===== src/rtl/cpu_regfile_param.sv =====
// 6502-style architectural register file (A, X, Y, SP, PC, PS) with SP/PC arithmetic,
// masked flag update and a boot FSM that optionally fetches PC from the reset vector.
//
// state  | meaning
// BOOT   | first cycle after reset release
// VEC_LO | requesting reset-vector low byte
// VEC_HI | requesting reset-vector high byte
// RUN    | normal operation, register updates accepted
module cpu_regfile_param #(
    parameter int              DW          = 8,
    parameter int              AW          = 16,
    parameter bit              USE_VECTOR  = 1'b1,
    parameter logic [AW-1:0]   VEC_ADDR    = 16'hFFFC,
    parameter logic [AW-1:0]   PC_RESET    = 16'h1000,
    parameter logic [DW-1:0]   SP_RESET    = 8'hFD,
    parameter logic [DW-1:0]   PS_RESET    = 8'h34,
    parameter logic [DW-1:0]   PS_ONE_MASK = 8'h20
) (
    input  logic          clk,
    input  logic          reset,
    input  logic          we_a,
    input  logic          we_x,
    input  logic          we_y,
    input  logic          we_sp,
    input  logic [DW-1:0] data_in,
    input  logic [1:0]    sp_op,
    input  logic [1:0]    pc_op,
    input  logic [1:0]    pc_inc,
    input  logic [AW-1:0] pc_in,
    input  logic          ps_we,
    input  logic [DW-1:0] ps_mask,
    input  logic [DW-1:0] ps_flags,
    input  logic [DW-1:0] vec_data,
    input  logic          vec_ack,
    output logic          vec_req,
    output logic [AW-1:0] vec_addr,
    output logic          ready,
    output logic [DW-1:0] A,
    output logic [DW-1:0] X,
    output logic [DW-1:0] Y,
    output logic [DW-1:0] SP,
    output logic [AW-1:0] PC,
    output logic [DW-1:0] PS
);

    typedef enum logic [1:0] {BOOT, VEC_LO, VEC_HI, RUN} state_t;

    state_t state, state_next;

    always_ff @(posedge clk or posedge reset) begin
        if (reset) state <= BOOT;
        else       state <= state_next;
    end

    // Outputs decode from the state register only, so no input reaches them combinationally.
    always_comb begin
        state_next = state;
        vec_req    = 1'b0;
        vec_addr   = '0;
        ready      = 1'b0;
        case (state)
            BOOT: begin
                state_next = USE_VECTOR ? VEC_LO : RUN;
            end
            VEC_LO: begin
                vec_req  = 1'b1;
                vec_addr = VEC_ADDR;
                if (vec_ack) state_next = VEC_HI;
            end
            VEC_HI: begin
                vec_req  = 1'b1;
                vec_addr = VEC_ADDR + AW'(1);
                if (vec_ack) state_next = RUN;
            end
            RUN: begin
                ready = 1'b1;
            end
            default: state_next = BOOT;
        endcase
    end

    always_ff @(posedge clk or posedge reset) begin
        if (reset) begin
            A <= '0;
            X <= '0;
            Y <= '0;
        end else if (ready) begin
            if (we_a) A <= data_in;
            if (we_x) X <= data_in;
            if (we_y) Y <= data_in;
        end
    end

    always_ff @(posedge clk or posedge reset) begin
        if (reset) begin
            SP <= SP_RESET;
        end else if (ready) begin
            if (we_sp) begin
                SP <= data_in;
            end else begin
                case (sp_op)
                    2'b01:   SP <= SP + DW'(1);
                    2'b10:   SP <= SP - DW'(1);
                    default: SP <= SP;
                endcase
            end
        end
    end

    // Vector bytes land directly in PC; a reset mid-fetch restores PC_RESET.
    always_ff @(posedge clk or posedge reset) begin
        if (reset) begin
            PC <= PC_RESET;
        end else if (state == VEC_LO && vec_ack) begin
            PC[DW-1:0] <= vec_data;
        end else if (state == VEC_HI && vec_ack) begin
            PC[AW-1:DW] <= vec_data;
        end else if (ready) begin
            case (pc_op)
                2'b01:   PC <= PC + AW'(pc_inc);
                2'b10:   PC <= pc_in;
                default: PC <= PC;
            endcase
        end
    end

    always_ff @(posedge clk or posedge reset) begin
        if (reset) begin
            PS <= PS_RESET | PS_ONE_MASK;
        end else if (ready) begin
            if (ps_we) PS <= data_in | PS_ONE_MASK;
            else       PS <= (PS & ~ps_mask) | (ps_flags & ps_mask) | PS_ONE_MASK;
        end
    end

endmodule


===== config.mk =====
export PLATFORM = asap7
export DESIGN_NAME = cpu_regfile_param
export DESIGN_NICKNAME = d
export VERILOG_FILES = /design/src/rtl/cpu_regfile_param.sv
export SDC_FILE = /design/constraint.sdc
export NUM_CORES = 1
export LEC_CHECK = 0
export BUFFER_PORTS_ARGS = -buffer_cell BUFx4_ASAP7_75t_R
export CAP_MARGIN = 40
export CORE_MARGIN = 1
export CORE_UTILIZATION = 52
export CORNER = TC
export DETAILED_ROUTE_END_ITERATION = 8
export GPL_TIMING_DRIVEN = 0
export PLACE_DENSITY = 0.82
export RECOVER_POWER = 25
export SETUP_SLACK_MARGIN = 50.0
export SKIP_CTS_REPAIR_TIMING = 1
export SYNTH_ARGS = -nofsm -noshare
export SYNTH_HDL_FRONTEND = slang
export SYNTH_SLANG_ARGS = --single-unit

===== constraint.sdc =====
# times in ps, capacitances in fF
create_clock -name clk -period 470 [get_ports clk]
set_clock_uncertainty 15 [all_clocks]
set_input_delay 70.5 -clock clk [delete_from_list [all_inputs] [get_ports clk]]
set_output_delay 70.5 -clock clk [all_outputs]
set_load 2 [all_outputs]

# After elaboration in Yosys (flattened, before gate mapping)
# Cells that the tools add are included.
dict set report totals {
  out_inout_bits 74
  reg_bits 58
  elab_cells 57
}
dict set report classes {
  n_addsub 3
  n_reduce_logical 17
  n_bitwise 5
  eq_ne 10
  muxes 14
}
# op n
set op_table {}
lappend op_table {{16-bit one-hot mux with 2 select lines} 2}
lappend op_table {{8-bit two-way mux} 5}
lappend op_table {{16-bit by 2-bit adder with 16-bit output} 1}
lappend op_table {{8-bit AND} 2}
lappend op_table {{16-bit two-way mux} 1}
lappend op_table {{8-bit one-hot mux with 2 select lines} 1}
lappend op_table {{3-bit nonzero test} 4}
lappend op_table {{3-bit AND reduction} 3}
lappend op_table {{8-bit by 1-bit adder with 8-bit output (second input constant)} 1}
lappend op_table {{2-bit == test (second input constant)} 4}
lappend op_table {{8-bit NOT} 1}
lappend op_table {{8-bit bitwise OR} 1}
lappend op_table {{2-bit AND reduction} 4}
lappend op_table {{8-bit by 1-bit subtractor with 8-bit output (second input constant)} 1}
lappend op_table {{2-bit by 1-bit == test with 1-bit output (second input constant)} 3}
lappend op_table {{2-bit != test (second input constant)} 3}
lappend op_table {{2-bit one-hot mux with 3 select lines} 1}
lappend op_table {{2-bit two-way mux} 2}
lappend op_table {{2-bit nonzero test} 2}
lappend op_table {{1-bit logical AND} 2}
lappend op_table {{2-bit logical NOT} 1}
lappend op_table {{1-bit two-way mux} 2}
lappend op_table {{2-bit OR reduction} 1}
lappend op_table {{1-bit NOT} 1}

# Depth between registers and ports, before layout
# Gate-level depths: netlist of the first run.
dict set report depth {
  word_depth 5
  ltp_mapped 9
  ltp_nobuf 8
}

# Least setup slack after synthesis of the first run
# Ideal clock, no wire load.
dict set report synth_path {
  path_kind {reg2reg}
  from {register PC[0]}
  to {register PC[15]}
  arrival_time_ps 361.0
  slack_ps 72.5
  setup_time_ps 21.5
  required_time_ps 433.5
  path_stages_with_launch 10
  cell_sequence {DFFASRHQNx1 > INVx1 > AND2x2 > FAx1 > OR4x1 > BUFx6f > OR4x1 > OR5x1 > XNOR2x1 > AO221x1}
}
dict set report synth_between {
  elab_chain_cells 4
}
# element line
set synth_rtl {}
lappend synth_rtl {{start, declared} 42} ;# output logic [AW-1:0] PC,
lappend synth_rtl {{start signal, assigned by index} 115} ;# PC[DW-1:0] <= vec_data;
lappend synth_rtl {{start signal, assigned by index} 117} ;# PC[AW-1:DW] <= vec_data;
lappend synth_rtl {{start signal, assigned} 120} ;# 2'b01: PC <= PC + AW'(pc_inc);
lappend synth_rtl {{16-bit by 2-bit adder with 16-bit output} 120}
lappend synth_rtl {{16-bit one-hot mux with 2 select lines} 119} ;# case (pc_op)
lappend synth_rtl {{16-bit two-way mux} 118} ;# end else if (ready) begin
lappend synth_rtl {{8-bit two-way mux} 116} ;# end else if (state == VEC_HI && vec_ack) begin
# No other way between the ends. The select of a mux whose other input is x is not followed.
# A chain may end at the register's enable or synchronous reset.

# Final worst setup path of the first run
# Ends and elaborated chain as after synthesis.

==> summary.md, run 1 <==
| Metric | Value |
|---|---|
| Pleak | `55.2 nW` |
| Register area share after synthesis | `41.5%` |
| Clock Sink Count | `57` |
| NumNets Final | `654` |
| Worst Tran Pin Value | `219 ps` |
| Dominant cell type by area after synthesis | `DFFASRHQNx1` |
| Clock Tree Root | `BUFx2` |
| Cell Area, Synth | `52.1 µm²` |
| Arr. time, crit path | `437 ps` |
| Required @ worst endpoint | `500 ps` |
| Setup TNS | `0 ps` |
| Core area | `96.6 µm²` |
| Commonest cells after routing, fill and taps aside | `126 x BUFx4, 70 x INVx1, 58 x TIEHIx1` |
| Post-synthesis compound-gate area fraction | `30.9%` |
| Final setup viols | `0` |
| Hold Crit Class | `in2reg` |
| Syn Inst Count | `392` |
| Busiest grt layer | `M2` |
| WL M2 | `437 µm` |
| Max IR drop VDD | `0.00272 V` |
| First-pass GRT wire length | `2.10 mm` |
| Area after DPL | `70.1 µm²` |
| Crit path kind | `reg2reg` |
| TritonCTS Buffers | `9` |
| YS warnings | `1` |
| CP Capture Type | `flip-flop` |
| Largest family of logic cells by synthesized area | `compound AO/OA/AOI/OAI gates` |
| Synth top area cells | `DFFASRHQNx1 41%, AO21x1 7.9%, OA21x2 6.7%, INVx1 5.9%, BUFx2 4.5%` |
| Element type at the critical path start | `flip-flop` |
| Die Height | `12.0 µm` |
| GRT Overall Usage | `11.1%` |
| Top cell type's share of synthesized area | `41.5%` |
| I/O Pins | `136` |
| GP Congestion | `0.569` |
| PD cells | `6650 nW/µm²` |
| Row Count | `36` |
| Register Area | `21.6 µm²` |
| Layout area overhead | `36.6%` |
| Post-synthesis adder-cell area fraction | `0.783%` |
| Worst-Skew Late Latency | `65 ps` |
| CTS Buffer Depth | `2` |
| Cell area after layout | `71.2 µm²` |
| R2r setup slk | `63 ps` |
| M4 Usage GRT | `4.02%` |
| Iteration-0 DRC count of the detailed router | `152` |
| Port Buf Inserts | `126` |
| Crit path time final | `407 ps` |
| Count of cell types in the netlist | `33` |
| Max frequency | `2.46 GHz` |
| Vias per cell | `7.07` |
| Die Wd | `12.0 µm` |
| Post-synthesis xor/xnor area fraction | `3.72%` |
| M4 WL | `196 µm` |
| Most common cell after layout, fill and taps aside | `BUFx4` |
| Fillcell total | `518` |
| Total length of routed wires | `1.32 mm` |
| Die area | `144 µm²` |
| # DRC | `0` |
| Via count of the first global-routing pass | `4,367` |
| Hold Slack | `15.9 ps` |
| ANT nets after route | `0` |
| M3 routed WL | `609 µm` |
| Max-Slew Margin vs Limit | `31.5%` |
| Detailed-route via count | `4,717` |
| Simple-gate share of the synthesized area | `12.4%` |
| Tot Pwr | `0.000474 W` |
| RSZ-0062 raised after global routing | `no` |
| HPWL Detailed | `1.04 mm` |
| GR Util M3 | `20.8%` |
| Initial Util | `54.0%` |
| CTS tree | `done` |
| Gr ovfl total | `0` |
| Fin. max-slew vios | `0` |
| Wirelength per Cell | `1.98 µm` |
| Max Fanout on Critical Path | `9` |
| H-Tree Depth | `3` |
| N_diodes | `0` |
| Outcome | `completed` |
| Clk slew on worst S/H paths | `36 ps` |
| Share of layout cells above drive strength 1 | `42.5%` |
| DR pass1 iterations | `4` |
| MaxCap Viol Count | `0` |
| FF+latch count, synth | `57` |
| Tcrit/Tclk final | `86.6%` |
| GR Util M2 | `25.7%` |
| Largest net degree at the start of global routing | `27` |
| Area of the multi-input gates | `24.9 µm²` |
| Synthesized area per cell | `0.133 µm²` |
| Final count of hold timing violations | `0` |
[worst max-delay path, stage by stage (launching register included)]
cell and delay (ps):
DFFASRHQNx1 67, INVx1 19, AND2x2 25, FAx1 29, OR4x1 48, BUFx6f 24, OR4x1 55, OR5x1 63
XNOR2x1 15, AO221x1 26
[cell type report]
cell class                      instances  area share (%)
Clock buffer                            9           0.921
Multi-Input combinational cell        230            34.9
Tie cell                               59            3.62
Sequential cell                        57            30.3
Inverter                               70            4.30
Clock inverter                          7           0.942
Buffer                                 33            3.48
Timing Repair Buffer                  130            18.5
Tap cell                               72            2.95
[path summary, 6_finish.rpt]
kind                       depth (start not counted)    start  endpoint
hold reg to reg                                    1    SP[6]     SP[6]
min in group asynchronous                          2    reset    PC[10]
hold / removal                                     2  vec_ack  state[1]
max in group asynchronous                          4    reset     SP[2]
setup reg to reg                                   9    PC[0]    PC[15]
setup / recovery                                   9    PC[0]    PC[15]
[per-stage QoR]
stage	cells	util [%]	worst slack (ps)
global placement	647	72.0	53.2
global route	667	73.7	53.6
floorplan	449	-	72.5
detailed placement	649	72.6	47.6
finish	667	73.7	63.1
CTS	665	73.9	49.1
[cell families (layout without fill, tap and decap cells)]
group | count (synthesis) | count (layout)
xor gates and xnor gates | 12 | 12
and+or+nand+nor | 71 | 71
DFF | 57 | 57
other | 2 | 59
adders and majority gates | 2 | 2
buffers and inverters | 103 | 249
AOI/OAI and AO/OA | 145 | 145
[state kept, by name, indices dropped and copies added, names as in the netlist]
signal / count
PC: 16
PS: 7
SP: 8
Y: 8
state: 2
X: 8
A: 8
[where the power goes]
part / switching (W) / internal (W) / total [W] / leakage (nW)
clock network: 0.0000649 / 0.0000277 / 0.0000926 / 1.43
logic: 0.0000933 / 0.000115 / 0.000208 / 43.5
registers: 0.0000214 / 0.000152 / 0.000173 / 10.2
[routing by layer]
layer | part of all wire (%) | up-vias
M1 | - | 1684
M2 | 33 | 2496
M3 | 46 | 445
M4 | 15 | 92
M5 | 5.7 | 0
M6 | 0 | 0
M7 | 0 | -
[synthesized netlist by cell type]
| cell type | n |
|---|---|
| OR2x2 | 2 |
| OAI21x1 | 14 |
| DFFASRHQNx1 | 57 |
| AO21x1 | 47 |
| AND4x1 | 2 |
| OA211x2 | 7 |
| AND2x2 | 13 |
| OR4x1 | 4 |
| OA21x2 | 34 |
| XOR2x2 | 4 |
| OR5x1 | 1 |
| AOI21x1 | 2 |
| BUFx2 | 32 |
| OAI22x1 | 4 |
| XNOR2x1 | 1 |
| AOI22x1 | 4 |
| INVx1 | 70 |
| NAND2x1 | 10 |
| OR3x1 | 7 |
| FAx1 | 2 |
| NOR3x1 | 1 |
| AO222x2 | 7 |
| XNOR2x2 | 7 |
| TIELOx1 | 1 |
| AND5x1 | 2 |
| BUFx6f | 1 |
| AO32x1 | 14 |
| AO22x1 | 3 |
| TIEHIx1 | 1 |
| AO221x1 | 6 |
| AND3x1 | 21 |
| AOI211x1 | 3 |
| NOR2x1 | 8 |
(Power assumes the default switching activity.)
==> inputs of run 2 (changes only) <==
CAP_MARGIN = default   (was 40)
PLACE_DENSITY = 0.83   (was 0.82)
==> run 2 against run 1 <==
Routed wire length is 0.53% higher. Global-route usage is 0.066 points lower. Clock power is 2% lower. Die area stayed put. Sequential power hardly changed. Combinational power hardly changed. Maximum frequency is 1.5% higher. Critical path depth stayed put. Non-clock buffer count is 1 lower. Count of clock-buffer cells in the layout stayed put. Sequential share of layout area hardly changed. Critical path type unchanged. Critical endpoint unchanged. Largest cell class unchanged. Largest power group unchanged.
==> summary.md, run 2 (same netlist as run 1, synthesis figures left out) <==
| Metric | Value |
|---|---|
| Outcome | `completed` |
| GRT Overall Usage | `11.1% (-0.066 points)` |
| Hold depth | `3 (+1)` |
| Die Wd | `12.0 µm (unchanged)` |
| Seq pwr share | `36.8% (+0.3 points)` |
| Critical path's top delay family | `simple AND/OR/NAND/NOR gates` |
| CP Capture Type | `flip-flop` |
| Detailed-route via count | `4,634 (-1.8%)` |
| Worst reg2reg path startpoint | `PC[0]` |
| Final setup viols | `0 (unchanged)` |
| Tot Pwr | `0.000471 W (-0.52%)` |
| Vias per cell | `6.96 (-1.6%)` |
| Top reg by flops | `PC` |
| Pleak | `55.1 nW (-0.20%)` |
| Max frequency | `2.49 GHz (+1.5%)` |
| Busiest grt layer | `M2` |
| Wirelength per Cell | `1.99 µm (+0.68%)` |
| Crit path kind | `reg2reg` |
| Share of layout cells above drive strength 1 | `42.4% (-0.097 points)` |
| Fillcell total | `528 (+1.9%)` |
| Final count of hold timing violations | `0 (unchanged)` |
| Switching component of the power | `0.000178 W (-0.78%)` |
| Capture point of the worst reg-to-reg path | `PC[15]` |
| Hold Crit Class | `in2reg` |
| Die area | `144 µm² (unchanged)` |
| CP most frequent cell | `OR4x1` |
| Commonest cells after routing, fill and taps aside | `126 x BUFx4, 70 x INVx1, 58 x TIEHIx1` |
| GP Congestion | `0.576 (+1.2%)` |
| M4 Usage GRT | `3.94% (-0.081 points)` |
| Area of the multi-input gates | `24.9 µm² (unchanged)` |
| GR Util M2 | `25.8% (+0.089 points)` |
| Core area | `96.6 µm² (unchanged)` |
| Via count of the first global-routing pass | `4,307 (-1.4%)` |
| Max Fanout on Critical Path | `9 (unchanged)` |
| CTS tree | `done` |
| Layout area overhead | `36.5%` |
| DR pass1 iterations | `3 (-1)` |
| MaxCap Viol Count | `0 (unchanged)` |
| N_diodes | `0 (unchanged)` |
| # DRC | `0 (unchanged)` |
| Required @ worst endpoint | `500 ps (about the same)` |
| H-Tree Depth | `3 (unchanged)` |
| Crit path time final | `401 ps (-5.83 ps)` |
| Iteration-0 DRC count of the detailed router | `125 (-18%)` |
| Final Core Density | `73.7% (-0.091 points)` |
| Clock Tree Root | `BUFx2` |
| Combinational share of power | `43.9% (about the same)` |
| Most common cell after layout, fill and taps aside | `BUFx4` |
| Max IR drop VDD | `0.00243 V (-11%)` |
| CP max-delay cell | `DFFASRHQNx1` |
| Register Area | `21.6 µm² (unchanged)` |
| Worst stage delay on the critical path | `69 ps (+2 ps)` |
| Row Count | `36 (unchanged)` |
| I/O Pins | `136 (unchanged)` |
| PD cells | `6630 nW/µm² (-0.40%)` |
| Element type at the critical path start | `flip-flop` |
| Clk slew on worst S/H paths | `37 ps (about the same)` |
| Switching Share | `37.8% (-0.096 points)` |
| Setup TNS | `0 ps (unchanged)` |
| Hold Slack | `15.7 ps (-0.202 ps)` |
| Port Buf Inserts | `126 (unchanged)` |
| CTS Buffer Depth | `2 (unchanged)` |
| Critical path buffers and inverters | `2 (unchanged)` |
| Max-Slew Margin vs Limit | `59.7% (+28 points)` |
| Fin. max-slew vios | `0 (unchanged)` |
| Worst reg2reg path depth | `9 (unchanged)` |
| Die Height | `12.0 µm (unchanged)` |
| HPWL Detailed | `1.05 mm (+0.12%)` |
| Total length of routed wires | `1.33 mm (+0.53%)` |
| First-pass GRT wire length | `2.09 mm (-0.90%)` |
| Part of the power in the clock network | `19.3% (-0.2 points)` |
| Worst Tran Pin Value | `129 ps (-90.3 ps)` |
| Worst-Skew Late Latency | `64 ps (about the same)` |
| Power Internal | `0.000293 W (-0.37%)` |
| RSZ-0062 raised after global routing | `no` |
| TritonCTS Buffers | `9 (unchanged)` |
| Clock Sink Count | `57 (unchanged)` |
| Initial Util | `54.0% (unchanged)` |
| ANT nets after route | `0 (unchanged)` |
| GR Util M3 | `20.1% (-0.65 points)` |
| Gr ovfl total | `0 (unchanged)` |
| R2r setup slk | `69 ps (+6 ps)` |
| Worst Hold Launch | `vec_ack` |
| Hold Path End | `state[0]` |
| Max FFs per register | `16 (unchanged)` |
| Arr. time, crit path | `431 ps (-6 ps)` |
| CP Cell Sequence | `INVx1 -> AND2x2 -> FAx1 -> OR4x1 -> BUFx6f -> OR4x1 -> OR5x1 -> XNOR2x1 -> AO221x1` |
| Largest net degree at the start of global routing | `23 (-15%)` |
| Tcrit/Tclk final | `85.3% (-1.2 points)` |
| NumNets Final | `653 (-0.15%)` |
[run 2: changes by cell type in the layout (fill, tap and decap cells not counted)]
cell / before / now
BUFx3: 2 / 1
INVx3: 1 / 0
INVx4: 2 / 4
INVx5: 3 / 2
[run 2: worst reg2reg max path, stage by stage (launching register included)]
cell,delay [ps]
DFFASRHQNx1,69
INVx1,19
AND2x2,26
FAx1,23
OR4x1,45
BUFx6f,23
OR4x1,58
OR5x1,64
XNOR2x1,16
AO221x1,26
[run 2: layer usage]
layer	vias up	wire length [µm]
M5	0	83
M3	391	608
M2	2473	460
M7	-	0
M4	90	174
M6	0	0
M1	1680	-
[run 2: worst max-delay path by stage]
stage,end,startpoint,cells past startpoint
global route,PC[15],PC[0],9
finish,PC[15],PC[0],9
floorplan,PC[15],PC[0],9
CTS,PC[15],PC[0],9
detailed placement,PC[15],pc_inc[0],9
global placement,PC[15],pc_inc[0],9
[run 2: per-stage QoR]
step | instance area (µm²) | std cells | worst slack, ps
2_1_floorplan | 54.6 | 449 | 72.5
3_3_place_gp | 69.6 | 647 | 52.6
3_5_place_dp | 70.2 | 649 | 50.0
4_1_cts | 71.6 | 665 | 54.4
5_1_grt | 71.1 | 666 | 60.6
6_report | 71.1 | 666 | 68.9
[run 2: layout make-up]
class | instances | area share [%]
repair buffers | 129 | 18.4
flip-flops and latches | 57 | 30.4
well taps | 72 | 2.95
tie cells | 59 | 3.63
clock inverters | 7 | 0.943
plain buffers | 33 | 3.48
inverters | 70 | 4.30
clock buffers | 9 | 0.922
multi-input cells | 230 | 35.0
[run 2: power groups by stage]
stage | Clock (W) | Combinational (W) | Sequential, W
3_5_place_dp | 0 | 0.000206 | 0.000177
5_1_grt | 0.0000965 | 0.000216 | 0.000175
6_report | 0.0000909 | 0.000207 | 0.000173
4_1_cts | 0.0000922 | 0.000207 | 0.000173
3_3_place_gp | 0 | 0.000203 | 0.000177
2_1_floorplan | 0 | 0.000136 | 0.000174
==> inputs of run 3 (changes only) <==
ABC_AREA = 1   (was default)
CORE_UTILIZATION = 54   (was 52)
PLACE_DENSITY = 0.84   (was 0.83)
REMOVE_ABC_BUFFERS = 1   (was default)
==> run 3 against run 2 <==
Synthesized cell count grew 20%. Non-clock buffer count shrank 28. Design area grew 7.1%. Utilization shrank 2.4 points. Sequential power is essentially flat. Largest power group unchanged. Highest routed layer unchanged.
==> summary.md, run 3 <==
| Metric | Value |
|---|---|
| FF+latch count, synth | `57 (unchanged)` |
| Max FFs per register | `16 (unchanged)` |
| Worst reg2reg path depth | `12 (+3)` |
| Detailed-route via count | `4,590 (-0.95%)` |
| H-Tree Depth | `3 (unchanged)` |
| Required @ worst endpoint | `496 ps (-4 ps)` |
| Pleak | `55.3 nW (+0.41%)` |
| Max-Slew Margin vs Limit | `45.1% (-15 points)` |
| Die Wd | `12.5 µm (+3.9%)` |
| Most common cell after layout, fill and taps aside | `BUFx4` |
| Die area | `156 µm² (+8.0%)` |
| Worst stage delay on the critical path | `59 ps (-10 ps)` |
| Worst Hold Launch | `vec_data[3]` |
| CTS tree | `done` |
| Port Buf Inserts | `131 (+4.0%)` |
| Fin. max-slew vios | `0 (unchanged)` |
| Element type at the critical path start | `flip-flop` |
| Total length of routed wires | `1.31 mm (-1.5%)` |
| I/O Pins | `136 (unchanged)` |
| Top cell type's share of synthesized area | `36.4% (-5.0 points)` |
| Final count of hold timing violations | `0 (unchanged)` |
| Non-Filler Instances | `720 (+8.1%)` |
| Switching Share | `39.3% (+1.5 points)` |
| PD cells | `6620 nW/µm² (about the same)` |
| ANT nets after route | `0 (unchanged)` |
| Cell count after placement | `703 (+8.3%)` |
| DR pass1 iterations | `4 (+1)` |
| Syn Inst Count | `470 (+20%)` |
| Die Height | `12.5 µm (+3.9%)` |
| Top_reg_cell synth | `DFFASRHQNx1` |
| Hold Path End | `PC[11]` |
| Top-count cell post-synth | `INVx1` |
| Area of the multi-input gates | `30.4 µm² (+22%)` |
| MaxCap Viol Count | `0 (unchanged)` |
| Seq pwr share | `34.3% (-2.5 points)` |
| Core area | `107 µm² (+11%)` |
| CP max-delay cell | `DFFASRHQNx1` |
| Iteration-0 DRC count of the detailed router | `100 (-20%)` |
| Hold Crit Class | `in2reg` |
| Register area share after synthesis | `36.4% (-5.0 points)` |
| Largest net degree at the start of global routing | `27 (+17%)` |
| Outcome | `completed` |
| YS warnings | `1 (unchanged)` |
| Clock Tree Root | `BUFx2` |
| Vias per cell | `6.38 (-8.4%)` |
| Fillcell total | `590 (+12%)` |
| Power Internal | `0.000306 W (+4.4%)` |
| CP Cell Sequence | `INVx1 -> AND2x2 -> FAx1 -> NOR2x2 -> NAND2x2 -> NOR2x2 -> NAND2x2 -> NOR2x2 -> NAND2x2 -> XOR2x1 -> NOR2x1 -> OAI21x1` |
| HPWL Detailed | `1.08 mm (+3.0%)` |
| Capture point of the worst reg-to-reg path | `PC[15]` |
| Combinational share of power | `45.1% (+1.2 points)` |
| FFs w/ async S/R, synth | `100% (unchanged)` |
| Clock Sink Count | `57 (unchanged)` |
| Part of the power in the clock network | `20.6% (+1.3 points)` |
| CTS Buffer Depth | `2 (unchanged)` |
| Layout area overhead | `28.5%` |
| Crit path time final | `400 ps (-1.32 ps)` |
| Max frequency | `2.50 GHz (+0.33%)` |
| Synthesized area per cell | `0.126 µm² (-5.1%)` |
| RSZ-0062 raised after global routing | `no` |
| R2r setup slk | `70 ps (about the same)` |
| Initial Util | `55.5% (+1.5 points)` |
| Commonest cells after routing, fill and taps aside | `131 x BUFx4, 87 x INVx1, 59 x AO21x1` |
| Top reg by flops | `PC` |
| Synth top area cells | `DFFASRHQNx1 36%, AO21x1 8.7%, OAI21x1 8.3%, INVx1 6.4%, NOR2x1 6.2%` |
| Worst Tran Pin Value | `176 ps (+46.7 ps)` |
| Setup TNS | `0 ps (unchanged)` |
| GP Congestion | `0.556 (-3.5%)` |
| CP Capture Type | `flip-flop` |
| Cell area after layout | `76.2 µm² (+7.1%)` |
| Area after DPL | `75.1 µm² (+6.9%)` |
| Max IR drop VDD | `0.00347 V (+43%)` |
| Gr ovfl total | `0 (unchanged)` |
| Synth cell count leaders | `87 x INVx1, 59 x AO21x1, 57 x DFFASRHQNx1` |
| Max Fanout on Critical Path | `7 (-2)` |
| Share of layout cells above drive strength 1 | `32.9% (-9.5 points)` |
| GRT Overall Usage | `10.5% (-0.52 points)` |
| Via count of the first global-routing pass | `4,437 (+3.0%)` |
| N_diodes | `0 (unchanged)` |
| Clk slew on worst S/H paths | `32 ps (-5 ps)` |
| Tcrit/Tclk final | `85.1% (-0.28 points)` |
| Worst reg2reg path startpoint | `PC[0]` |
| Wirelength per Cell | `1.81 µm (-8.9%)` |
| Dominant cell type by area after synthesis | `DFFASRHQNx1` |
| NumNets Final | `703 (+7.7%)` |
| Arr. time, crit path | `426 ps (-5 ps)` |
| # DRC | `0 (unchanged)` |
| Count of cell types in the netlist | `34 (+3.0%)` |
| Final setup viols | `0 (unchanged)` |
| Hold depth | `3 (unchanged)` |
| Switching component of the power | `0.000199 W (+11%)` |
| Register Area | `21.6 µm² (unchanged)` |
| Critical path buffers and inverters | `1 (-1)` |
| Critical path's top delay family | `simple AND/OR/NAND/NOR gates` |
| Cell Area, Synth | `59.3 µm² (+14%)` |
| TritonCTS Buffers | `9 (unchanged)` |
| Crit path kind | `reg2reg` |
| First-pass GRT wire length | `2.08 mm (-0.29%)` |
| Row Count | `38 (+5.6%)` |
| Worst-Skew Late Latency | `63 ps (about the same)` |
==> run 3: cell types whose count changed in the layout (fill, tap and decap cells not counted), moves of 21 or more <==
cell and delta:
NOR2x1 +34, BUFx2 -30, OAI21x1 +28, NAND2x1 +21
==> run 3: layout make-up <==
| type | instances | area share [%] |
|---|---|---|
| inverter | 93 | 5.64 |
| tap | 76 | 2.91 |
| sequential | 57 | 28.4 |
| multi-input combinational | 285 | 39.8 |
| clock buffer | 13 | 1.72 |
| timing repair buffer | 134 | 17.8 |
| tie | 59 | 3.39 |
| clock inverter | 3 | 0.325 |
==> run 3: kinds of logic after synthesis <==
family | synth area share (%)
flip-flops | 36.4
AND/OR/NAND/NOR | 20.4
other | 0.147
adder cells (fa/ha/maj) | 0.688
buffers and inverters | 12.3
AO/OA/AOI/OAI | 27.9
XOR/XNOR | 2.21
==> run 3: power by group through the flow <==
stage          clock (W)  sequential, W  combinational (W)
6_report        0.000104       0.000173           0.000228
5_1_grt         0.000110       0.000175           0.000239
4_1_cts         0.000105       0.000173           0.000230
3_5_place_dp           0       0.000177           0.000229
3_3_place_gp           0       0.000177           0.000224
2_1_floorplan          0       0.000174           0.000155
==> run 3: how the worst max path moves through the flow <==
stage / slack, ps / cells past startpoint / startpoint / end
floorplan: 89 / 12 / PC[0] / PC[15]
global route: 54 / 12 / PC[0] / PC[15]
finish: 70 / 12 / PC[0] / PC[15]
CTS: 71 / 12 / PC[0] / PC[15]
global placement: 56 / 12 / pc_inc[0] / PC[15]
detailed placement: 52 / 12 / pc_inc[0] / PC[15]
==> run 3: per-stage QoR <==
stage	power, W	setup WS [ps]	utilization, %	hold WS (ps)
2_1_floorplan	0.000329	89.5	-	54.0
3_3_place_gp	0.000401	55.7	69.6	55.0
3_5_place_dp	0.000406	51.6	70.2	55.2
4_1_cts	0.000508	71.4	71.7	3.01
5_1_grt	0.000523	54.4	71.3	10.2
6_report	0.000505	70.2	71.3	17.1
==> run 3: metal layers <==
layer	global-route usage [%]	share of wire, %	wire length, µm	up-vias
M1	-	-	-	1762
M2	22.1	32	420	2398
M3	21.8	49	638	336
M4	4.42	13	174	94
M5	3.38	5.7	74	0
M6	0	0	0	0
M7	0	0	0	-
==> run 3: worst register-to-register path, delay by kind of cell, from the launching register on <==
kind            cells  stage delay [ps]
compound gates      1               14
buf+inv             1               18
xor+xnor            1               26
flops               1               59
simple gates        8              198
fa+ha+maj           1               48
